**src/rtl/instr_sequencer.sv**
```systemverilog
// instr_sequencer: fetch/execute controller for the 16-bit processor.
// Owns the program counter, addresses the combinational instruction ROM,
// latches each word into the instruction register and hands it to the
// datapath until the datapath reports completion.
//
// Handshake: while ir_valid=1 the word in ir is stable and awaiting
// execution; the datapath completes it by holding ex_done=1 at a rising edge,
// which is the only edge at which branch_en/branch_target are sampled.
// ex_done, branch_en and branch_target are ignored whenever ir_valid=0.
module instr_sequencer #(
    parameter int         ADDR_W  = 3,
    parameter int         INSTR_W = 16,
    parameter logic [3:0] HALT_OP = 4'h0,
    parameter bit         WRAP_EN = 1'b1,
    parameter int         CNT_W   = 8
) (
    input  logic               clk,
    input  logic               rst,
    input  logic               start,
    output logic [ADDR_W-1:0]  rom_addr,
    input  logic [INSTR_W-1:0] rom_data,
    output logic [INSTR_W-1:0] ir,
    output logic               ir_valid,
    input  logic               ex_done,
    input  logic               branch_en,
    input  logic [ADDR_W-1:0]  branch_target,
    output logic [ADDR_W-1:0]  pc,
    output logic               busy,
    output logic               halted,
    output logic [CNT_W-1:0]   retired,
    output logic [1:0]         state_dbg
);

    typedef enum logic [1:0] {
        S_IDLE  = 2'd0,
        S_FETCH = 2'd1,
        S_EXEC  = 2'd2,
        S_HALT  = 2'd3
    } state_t;

    localparam logic [ADDR_W-1:0] LAST_ADDR = '1;

    state_t             r_state;
    logic [ADDR_W-1:0]  r_pc;
    logic [INSTR_W-1:0] r_ir;
    logic [CNT_W-1:0]   r_retired;
    logic               r_ir_valid;
    logic               r_busy;
    logic               r_halted;

    logic [3:0]         w_opcode;
    logic [ADDR_W-1:0]  w_pc_inc;
    logic [CNT_W-1:0]   w_retired_inc;
    logic               w_end_halt;

    // Opcode of the word currently on the ROM bus, next sequential pc,
    // saturating retire count and the no-wrap end-of-program condition.
    assign w_opcode      = rom_data[INSTR_W-1 -: 4];
    assign w_pc_inc      = r_pc + ADDR_W'(1);
    assign w_retired_inc = (r_retired == '1) ? r_retired : r_retired + CNT_W'(1);
    assign w_end_halt    = !WRAP_EN && (r_pc == LAST_ADDR) && !branch_en;

    // Sequencer FSM; status flags are registered alongside the state.
    always_ff @(posedge clk) begin
        if (rst) begin
            r_state    <= S_IDLE;
            r_pc       <= '0;
            r_ir       <= '0;
            r_retired  <= '0;
            r_ir_valid <= 1'b0;
            r_busy     <= 1'b0;
            r_halted   <= 1'b0;
        end else begin
            case (r_state)
                S_IDLE, S_HALT: begin
                    if (start) begin
                        r_state    <= S_FETCH;
                        r_pc       <= '0;
                        r_retired  <= '0;
                        r_busy     <= 1'b1;
                        r_halted   <= 1'b0;
                        r_ir_valid <= 1'b0;
                    end
                end
                S_FETCH: begin
                    r_ir <= rom_data;
                    if (w_opcode == HALT_OP) begin
                        // Halt word is latched but never executed or counted.
                        r_state  <= S_HALT;
                        r_busy   <= 1'b0;
                        r_halted <= 1'b1;
                    end else begin
                        r_state    <= S_EXEC;
                        r_ir_valid <= 1'b1;
                    end
                end
                S_EXEC: begin
                    if (ex_done) begin
                        r_retired  <= w_retired_inc;
                        r_ir_valid <= 1'b0;
                        if (w_end_halt) begin
                            // Ran off the end without wrap: pc stays on last address.
                            r_state  <= S_HALT;
                            r_busy   <= 1'b0;
                            r_halted <= 1'b1;
                        end else begin
                            r_state <= S_FETCH;
                            r_pc    <= branch_en ? branch_target : w_pc_inc;
                        end
                    end
                end
                default: begin
                    r_state    <= S_IDLE;
                    r_ir_valid <= 1'b0;
                    r_busy     <= 1'b0;
                    r_halted   <= 1'b0;
                end
            endcase
        end
    end

    // The ROM sees the pc directly so fetch needs no extra cycle.
    assign rom_addr  = r_pc;
    assign pc        = r_pc;
    assign ir        = r_ir;
    assign ir_valid  = r_ir_valid;
    assign busy      = r_busy;
    assign halted    = r_halted;
    assign retired   = r_retired;
    assign state_dbg = r_state;

endmodule
```
**config.mk**
```make
export PLATFORM = asap7
export DESIGN_NAME = instr_sequencer
export DESIGN_NICKNAME = d
export VERILOG_FILES = /design/src/rtl/instr_sequencer.sv
export SDC_FILE = /design/constraint.sdc
export NUM_CORES = 1
export LEC_CHECK = 0
export BUFFER_PORTS_ARGS = -buffer_cell BUFx2_ASAP7_75t_R
export CAP_MARGIN = 10
export CORE_ASPECT_RATIO = 0.9
export CORE_MARGIN = 1.5
export CORE_UTILIZATION = 50
export CORNER = TC
export DETAILED_ROUTE_END_ITERATION = 8
export HOLD_SLACK_MARGIN = 5.0
export PLACE_DENSITY = 0.79
export RECOVER_POWER = 100
export SLEW_MARGIN = 20
export SYNTH_ARGS = -nofsm -noshare
export SYNTH_HDL_FRONTEND = slang
export SYNTH_SLANG_ARGS = --single-unit
```
**constraint.sdc**
```tcl
# times in ps, capacitances in fF
create_clock -name clk -period 330 [get_ports clk]
set_clock_uncertainty 20 [all_clocks]
set_input_delay 33 -clock clk [delete_from_list [all_inputs] [get_ports clk]]
set_output_delay 33 -clock clk [all_outputs]
set_load 1 [all_outputs]
```
==> impl_metrics.py, run 1 <==
metrics = {
    "global_route": {
        "gr-total-overflow": 0,
        "grt_use_total_pct": 6.59,
        "grt_max_degree": 23,
        "grt_pass1_vias": 1857,
        "grt_pass1_wl_um": 793,
    },
    "placed_design": {
        "dpl_worst_slack_ps": 45.5,
        "dp_hpwl_um": 371,
        "dp.cells": 280,
        "finalWeightedCongestion": 0.492,
        "port-buffer-count": 58,
    },
    "synth": {
        "yosysSeqAreaShare_pct": 41.4,
        "synth_area_leader_cell": "DFFHQNx1",
        "synthArstFlopShare_pct": 0,
        "synth.yosys.warnings": 1,
        "synth_cells": 188,
        "syn-num-nets": 212,
        "yosysMostFrequentCell": "INVx1",
        "synth-seq-cells": 32,
        "netlist_area_um2": 22.5,
        "ys_types": 26,
        "synthFlopType": "DFFHQNx1",
        "synth.top_cell.area_share_pct": 41.4,
        "synth_area_leaders": "DFFHQNx1 (41%), OA211x2 (11%), AO21x1 (10%)",
        "syn_avg_cell_area_um2": 0.120,
        "synthTopCellsByCount": "INVx1 (38), DFFHQNx1 (32), AO21x1 (26), OA211x2 (21), BUFx2 (14)",
    },
    "detailed_routing": {
        "num_vias": 1964,
        "totalWireLength_um": 513,
        "wl_per_cell_um": 1.59,
        "post-route-drc-count": 0,
        "dr.pass1.iters": 3,
        "drtIter0Drc": 46,
        "vias_per_cell": 6.10,
        "ant_nets": 0,
    },
    "finish": {
        "fin_nets": 299,
        "area_growth_pct": 35.4,
        "antenna_cells": 0,
        "final_cell_count_no_fill": 322,
        "drive_gt1_share_pct": 49.6,
    },
    "floorplan": {
        "coreArea_um2": 43.6,
        "io_pins": 59,
        "rows": 23,
        "start_util_pct": 51.7,
        "dieWidth_um": 10.1,
        "dieHeight_um": 9.37,
        "fp.dieArea_um2": 94.4,
    },
    "setup_path": {
        "crit_type": "reg2out",
        "crit_buf_inv": 3,
        "cp_top_family": "buffers and inverters",
        "crit_path_max_incr_delay_ps": 81,
        "worstPathCellList": "INVx1 -> BUFx2 -> BUFx2",
        "end_kind": "output port",
        "startpoint": "state_dbg[0]$_SDFFE_PP0P_",
        "cpMostUsedCell": "BUFx2",
        "cp_max_fo": 17,
        "worstReg2RegStart": "state_dbg[1]$_SDFFE_PP0P_",
        "crit_slowest_cell": "DFFHQNx1",
        "cp-start-kind": "register",
        "cp.arrival_ps": 246,
        "worstPathRequired_ps": 277,
    },
    "timing": {
        "hold_viol": 0,
        "fin_tns_setup_ps": 0,
        "finalWorstSetupSlack_ps": 30.7,
        "fin_crit_ps": 299,
        "maxSlewViolCount": 0,
        "setup_viol": 0,
        "tightestPinTransition_ps": 69.8,
        "maxSlewHeadroom_pct": 78.2,
        "max_freq_mhz": 3340,
        "fin_crit_sh_pct": 90.7,
        "grt_setup_unrepaired": "no",
    },
    "pwr": {
        "total_power_uw": 276,
        "pwr-share-comb_pct": 22.7,
        "power.share.clock_pct": 30.9,
        "switching_share_pct": 25.7,
        "p_int_uw": 205,
        "switchingPower_uw": 70.9,
        "seq_power_share_pct": 46.3,
        "leakagePower_uw": 0.0276,
        "ir_drop_mv": 3.86,
        "p_per_area_nw_per_um2": 9040,
    },
    "clock_network": {
        "cts_buffer_depth": 2,
        "cts_buffers": 5,
        "clock-sinks": 32,
        "cts-root-buf": "BUFx2",
        "clock_latency_ps": 51,
        "cts_resized": 0,
        "cts.clk_slew.worst_paths_ps": 32,
        "cts_tree": "done",
        "cts_max_level": 2,
        "cts_setup_buffers": 0,
    },
    "min_path": {
        "hold_path_class": "in2reg",
        "hp-start": "start",
    },
    "status": {
        "outcome": "complete, no violations",
    },
    "flow_run": {
        "max_cap_viol_count": 0,
    },
}
-- layout make-up --
cell class / instances / area [µm²]
sequential: 32 / 9.33
tap: 46 / 1.34
multi-input combinational: 101 / 10.2
clock buffer: 8 / 0.889
timing repair buffer: 96 / 7.03
inverter: 39 / 1.75
fill: 231 / 13.1
-- flip-flops by register name (all words and copies together), names as in the netlist --
name	cells
busy	1
ir_valid	1
pc	3
retired	8
state_dbg	2
halted	1
ir	16
-- worst paths after layout --
| kind | cells past startpoint | slack (ps) | end |
|---|---|---|---|
| worst min-delay path | 3 | 7 | busy$_SDFFE_PP0P_ |
| worst max-delay path | 3 | 31 | state_dbg[0] |
| worst min register to register | 1 | 33 | retired[7]$_SDFFE_PP0P_ |
| worst max register to register | 5 | 41 | busy$_SDFFE_PP0P_ |
-- layout by cell type, fill, tap and decap left out --
cell type  instances
AND2x2             4
AND3x1             4
AND4x1             1
AND5x1             1
AO21x1            26
AO221x1            1
AO32x1             4
AOI211x1           1
AOI21x1            3
AOI221x1           1
BUFx10             2
BUFx2             99
BUFx3              2
BUFx4f             1
DFFHQNx1          32
INVx1             38
INVx4              1
NAND2x1            7
NOR2x1             6
OA211x2           21
OA21x2             4
OAI21x1            1
OAI22x1            1
OR2x2              3
OR3x1              9
OR4x1              2
OR5x1              1
-- cells by family after synthesis --
group	after synthesis	share of synthesized area [%]
AO/OA/AOI/OAI	63	29.9
buffers and inverters	55	13.5
flip-flops	32	41.4
AND/OR/NAND/NOR	38	15.2
-- per-layer routing --
metal	vias to the layer above	track usage (%)	wire, µm
M7	-	0	0
M1	805	-	-
M2	982	13.3	185
M5	0	3.60	37
M6	0	0	0
M4	54	2.36	37
M3	123	13.0	253
-- through the flow --
stage	hold slack, ps	util [%]	area, µm²
floorplan	23.6	-	22.5
global placement	33.1	62.3	27.2
detailed placement	34.5	62.3	27.2
CTS	5.00	69.0	30.1
global route	5.25	70.0	30.5
finish	6.89	70.0	30.5
-- worst reg2reg max path: stages, from the launching register on --
cell,delay (ps)
DFFHQNx1,68
BUFx3,43
NAND2x1,49
BUFx2,48
OA21x2,29
OA21x2,20
-- power by group through the flow --
stage | logic [µW] | clock network, µW | registers, µW
after floorplan | 43.0 | 0 | 132
after global placement | 56.3 | 0 | 133
after detailed placement | 56.6 | 0 | 133
after CTS | 62.1 | 86.9 | 128
after global routing | 65.9 | 89.5 | 128
final | 62.8 | 85.3 | 128
-- what timing repair did --
item | 4_1_cts | 5_1_grt
endpoints found under the setup margin | 0 | 0
endpoints found under the hold margin | 21 | 6
hold buffers | 28 | 6
(Power assumes the default switching activity.)
==> run 2: changes to the inputs <==
Settings changed: PLACE_DENSITY 0.79 to 0.77.
==> impl_metrics.py, run 2 (synthesized netlist as in run 1, its figures left out) <==
metrics = {
    "floorplan": {
        "coreArea_um2": 43.6,
        "io_pins": 59,
        "dieWidth_um": 10.1,
        "dieHeight_um": 9.37,
        "rows": 23,
        "start_util_pct": 51.7,
        "fp.dieArea_um2": 94.4,
    },
    "placed_design": {
        "port-buffer-count": 58,
        "dp_hpwl_um": 375,
        "dpl_worst_slack_ps": 45.3,
        "finalWeightedCongestion": 0.495,
        "placed_area_um2": 27.2,
        "dp.cells": 280,
    },
    "global_route": {
        "grt_pass1_wl_um": 792,
        "gr-total-overflow": 0,
        "grt_max_degree": 23,
        "grt_use_total_pct": 6.51,
        "grt_pass1_vias": 1818,
    },
    "finish": {
        "multi_input_area_um2": 10.2,
        "final_cell_count_no_fill": 319,
        "largest_reg_flops": 16,
        "design_area_um2": 30.0,
        "area_growth_pct": 33.3,
        "antenna_cells": 0,
        "regArea_um2": 9.33,
        "drive_gt1_share_pct": 49.1,
        "fin_nets": 296,
        "most-common-layout-cells": "BUFx2 (98), INVx1 (38), DFFHQNx1 (32)",
        "num-fill-cells": 256,
        "mostFrequentLayoutCell": "BUFx2",
    },
    "timing": {
        "tightestPinTransition_ps": 80.9,
        "fin_crit_sh_pct": 91.0,
        "grt_setup_unrepaired": "no",
        "hold_viol": 0,
        "fin_crit_ps": 300,
        "fin_tns_setup_ps": 0,
        "setup_viol": 0,
        "max_freq_mhz": 3330,
        "maxSlewViolCount": 0,
        "maxSlewHeadroom_pct": 74.7,
        "finalWorstSetupSlack_ps": 29.8,
    },
    "clock_network": {
        "cts_max_level": 2,
        "cts-root-buf": "BUFx2",
        "cts_setup_buffers": 0,
        "cts.clk_slew.worst_paths_ps": 30,
        "clock-sinks": 32,
        "cts_tree": "done",
        "cts_buffers": 5,
        "cts_buffer_depth": 2,
        "clock_latency_ps": 51,
    },
    "pwr": {
        "p_per_area_nw_per_um2": 8470,
        "leakagePower_uw": 0.0269,
        "total_power_uw": 254,
        "ir_drop_mv": 3.76,
    },
    "setup_path": {
        "end_kind": "output port",
        "cp_max_fo": 17,
        "worstPathRequired_ps": 277,
        "crit_type": "reg2out",
        "cp.arrival_ps": 247,
        "cp-start-kind": "register",
    },
    "detailed_routing": {
        "ant_nets": 0,
        "num_vias": 1923,
        "vias_per_cell": 6.03,
        "drtIter0Drc": 57,
        "totalWireLength_um": 516,
        "wl_per_cell_um": 1.62,
        "post-route-drc-count": 0,
        "m4_length_um": 38,
        "wl_m2_um": 187,
        "dr.pass1.iters": 2,
        "dr_wl_m3_um": 245,
    },
    "status": {
        "outcome": "complete, no violations",
    },
    "min_path": {
        "hold_path_class": "in2reg",
    },
    "flow_run": {
        "max_cap_viol_count": 0,
    },
}
## run 2: power breakdown
part | leakage (µW) | internal, µW | switching, µW | total [µW]
Clock | 0.000614 | 26.8 | 37.2 | 64.0
Sequential | 0.00712 | 125 | 3.29 | 128
Combinational | 0.0191 | 34.0 | 28.4 | 62.4
Total | 0.0269 | 185 | 68.9 | 254
## run 2: routing by layer
| metal | up-vias | track usage, % | part of all wire (%) |
|---|---|---|---|
| M7 | - | 0 | 0 |
| M6 | 0 | 0 | 0 |
| M5 | 0 | 3.60 | 8.5 |
| M4 | 52 | 2.36 | 7.4 |
| M3 | 120 | 12.9 | 47 |
| M2 | 952 | 13.0 | 36 |
| M1 | 799 | - | - |
## run 2: final cells by class
| cell class | instances | share of cell area [%] |
|---|---|---|
| inverters | 39 | 5.83 |
| clock buffers | 8 | 2.09 |
| multi-input cells | 101 | 33.9 |
| repair buffers | 93 | 22.7 |
| well taps | 46 | 4.47 |
| flip-flops and latches | 32 | 31.1 |
## run 2: what timing repair did
item	CTS	global route
setup endpoints to repair	0	0
hold buffers	23	8
hold endpoints to repair	21	8
resized for setup	0	0
## run 2: critical path, stage by stage (launching register included)
cell      delay, ps
DFFHQNx1         80
INVx1            33
BUFx2            48
BUFx2            31
## run 2: path summary, 6_finish.rpt
kind                             startpoint                        end  slack, ps  cells past startpoint
hold / removal                      ex_done  state_dbg[0]$_SDFFE_PP0P_          7                      4
setup / recovery  state_dbg[0]$_SDFFE_PP0P_               state_dbg[0]         30                      3
hold reg to reg     retired[7]$_SDFFE_PP0P_    retired[7]$_SDFFE_PP0P_         33                      1
setup reg to reg  state_dbg[1]$_SDFFE_PP0P_          busy$_SDFFE_PP0P_         30                      5
## run 2: through the flow
stage	hold slack, ps	util (%)
after floorplan	23.6	-
after global placement	33.1	62.3
after detailed placement	33.0	62.3
after CTS	6.39	67.6
after global routing	5.02	68.9
final	7.30	68.9
==> run 3: changes to the inputs <==
Settings changed: CELL_PAD_IN_SITES_DETAIL_PLACEMENT set to 2, CELL_PAD_IN_SITES_GLOBAL_PLACEMENT set to 2, CORE_UTILIZATION 50 to 31, PLACE_DENSITY 0.77 to 0.79.
==> impl_metrics.py, run 3 (synthesized netlist as in run 1, its figures left out) <==
metrics = {
    "status": {
        "outcome": "complete, no violations",
    },
    "min_path": {
        "min_path_cells": 4,
        "hp-start": "rst",
        "hold_path_class": "in2reg",
        "hold_path_end": "ir_valid$_SDFFE_PP0P_",
    },
    "setup_path": {
        "rr_worst_depth": 6,
        "end_kind": "output port",
        "worstPathRequired_ps": 277,
        "worstReg2RegEnd": "pc[0]$_SDFFE_PP0P_",
        "reg2reg_slack_ps": 24,
        "cp_max_fo": 12,
        "cp-start-kind": "register",
        "cp.arrival_ps": 259,
        "crit_type": "reg2out",
        "worstReg2RegStart": "state_dbg[0]$_SDFFE_PP0P_",
    },
    "finish": {
        "largest_reg_flops": 16,
        "area_growth_pct": 38.2,
        "fin_nets": 305,
        "regArea_um2": 9.33,
        "antenna_cells": 0,
        "most-common-layout-cells": "BUFx2 (105), INVx1 (38), DFFHQNx1 (32)",
        "drive_gt1_share_pct": 51.1,
        "mostFrequentLayoutCell": "BUFx2",
        "multi_input_area_um2": 10.2,
        "final_cell_count_no_fill": 340,
        "utilization_pct": 44.3,
        "num-fill-cells": 517,
    },
    "timing": {
        "fin_crit_ps": 312,
        "hold_slack_ps": 5.78,
        "max_freq_mhz": 3200,
        "grt_setup_unrepaired": "no",
        "maxSlewHeadroom_pct": 76.1,
        "setup_viol": 0,
        "fin_crit_sh_pct": 94.7,
        "tightestPinTransition_ps": 76.5,
        "fin_tns_setup_ps": 0,
        "maxSlewViolCount": 0,
        "finalWorstSetupSlack_ps": 17.6,
        "hold_viol": 0,
    },
    "pwr": {
        "power.share.clock_pct": 26.4,
        "ir_drop_mv": 1.60,
        "p_per_area_nw_per_um2": 8460,
        "p_int_uw": 187,
        "switchingPower_uw": 75.9,
        "switching_share_pct": 28.8,
        "pwr-share-comb_pct": 24.9,
        "leakagePower_uw": 0.0277,
        "seq_power_share_pct": 48.7,
    },
    "floorplan": {
        "dieHeight_um": 11.1,
        "rows": 29,
        "coreArea_um2": 70.2,
        "start_util_pct": 32.1,
        "io_pins": 59,
        "fp.dieArea_um2": 133,
        "dieWidth_um": 12.0,
    },
    "global_route": {
        "grtUsagem2_pct": 11.9,
        "gr-usage-m3_pct": 12.6,
        "grt_pass1_wl_um": 1030,
        "grt_max_degree": 22,
        "gr-total-overflow": 0,
        "grt_busiest_layer": "M3",
        "grtUsagem4_pct": 1.73,
        "grt_pass1_vias": 2066,
        "grt_use_total_pct": 5.99,
    },
    "clock_network": {
        "clock-sinks": 32,
        "cts.clk_slew.worst_paths_ps": 33,
        "cts_setup_buffers": 0,
        "cts_tree": "done",
        "cts_buffer_depth": 2,
        "cts_buffers": 5,
        "cts-root-buf": "BUFx2",
        "cts_max_level": 2,
        "clock_latency_ps": 53,
    },
    "placed_design": {
        "dp.cells": 292,
        "port-buffer-count": 58,
        "dpl_worst_slack_ps": 25.5,
        "dp_hpwl_um": 450,
        "finalWeightedCongestion": 0.501,
    },
    "detailed_routing": {
        "drtIter0Drc": 51,
        "totalWireLength_um": 665,
        "num_vias": 2058,
        "wl_per_cell_um": 1.96,
        "ant_nets": 0,
        "dr.pass1.iters": 2,
        "post-route-drc-count": 0,
        "vias_per_cell": 6.05,
    },
    "flow_run": {
        "max_cap_viol_count": 0,
    },
}
run 3: worst max-delay path, stage by stage, from the launching register on:
cell,delay (ps)
DFFHQNx1,82
INVx1,53
BUFx3,42
BUFx2,26
run 3: power groups by stage:
stage                     clock network, µW  logic, µW  registers, µW
final                                  69.5       65.5            128
after global routing                   74.0       69.7            129
after CTS                              70.2       64.6            128
after detailed placement                  0       57.7            133
after global placement                    0       57.3            133
after floorplan                           0       43.0            132
run 3: final cells by class:
type	count	area share, %
multi-input cells	101	32.8
flip-flops and latches	32	30.0
repair buffers	102	24.0
inverters	39	5.62
well taps	58	5.43
clock buffers	7	1.92
clock inverters	1	0.234
run 3: through the flow:
step	total power [µW]	area (µm²)
after CTS	263	30.7
after global placement	190	27.5
after detailed placement	191	27.5
after floorplan	175	22.5
after global routing	272	31.1
final	263	31.1
run 3: timing repair:
| action | in CTS | in global routing |
|---|---|---|
| hold buffers | 35 | 5 |
| endpoints found under the hold margin | 21 | 5 |
| resized for setup | 0 | 1 |
| endpoints found under the setup margin | 0 | 1 |
run 3: metal layers:
metal,part of all wire (%),wire length (µm),up-vias
M1,-,-,817
M2,37,246,1090
M3,51,339,101
M4,5.4,36,50
M5,6.5,43,0
M6,0,0,0
M7,0,0,-
run 3: how the worst max path moves through the flow:
stage | from | to | slack, ps
finish | state_dbg[0]$_SDFFE_PP0P_ | state_dbg[0] | 18
global route | state_dbg[0]$_SDFFE_PP0P_ | state_dbg[0] | 4
CTS | state_dbg[0]$_SDFFE_PP0P_ | pc[0]$_SDFFE_PP0P_ | 3
detailed placement | state_dbg[0]$_SDFFE_PP0P_ | pc[0]$_SDFFE_PP0P_ | 26
global placement | state_dbg[0]$_SDFFE_PP0P_ | pc[0]$_SDFFE_PP0P_ | 29
floorplan | state_dbg[1]$_SDFFE_PP0P_ | retired[6]$_SDFFE_PP0P_ | 63
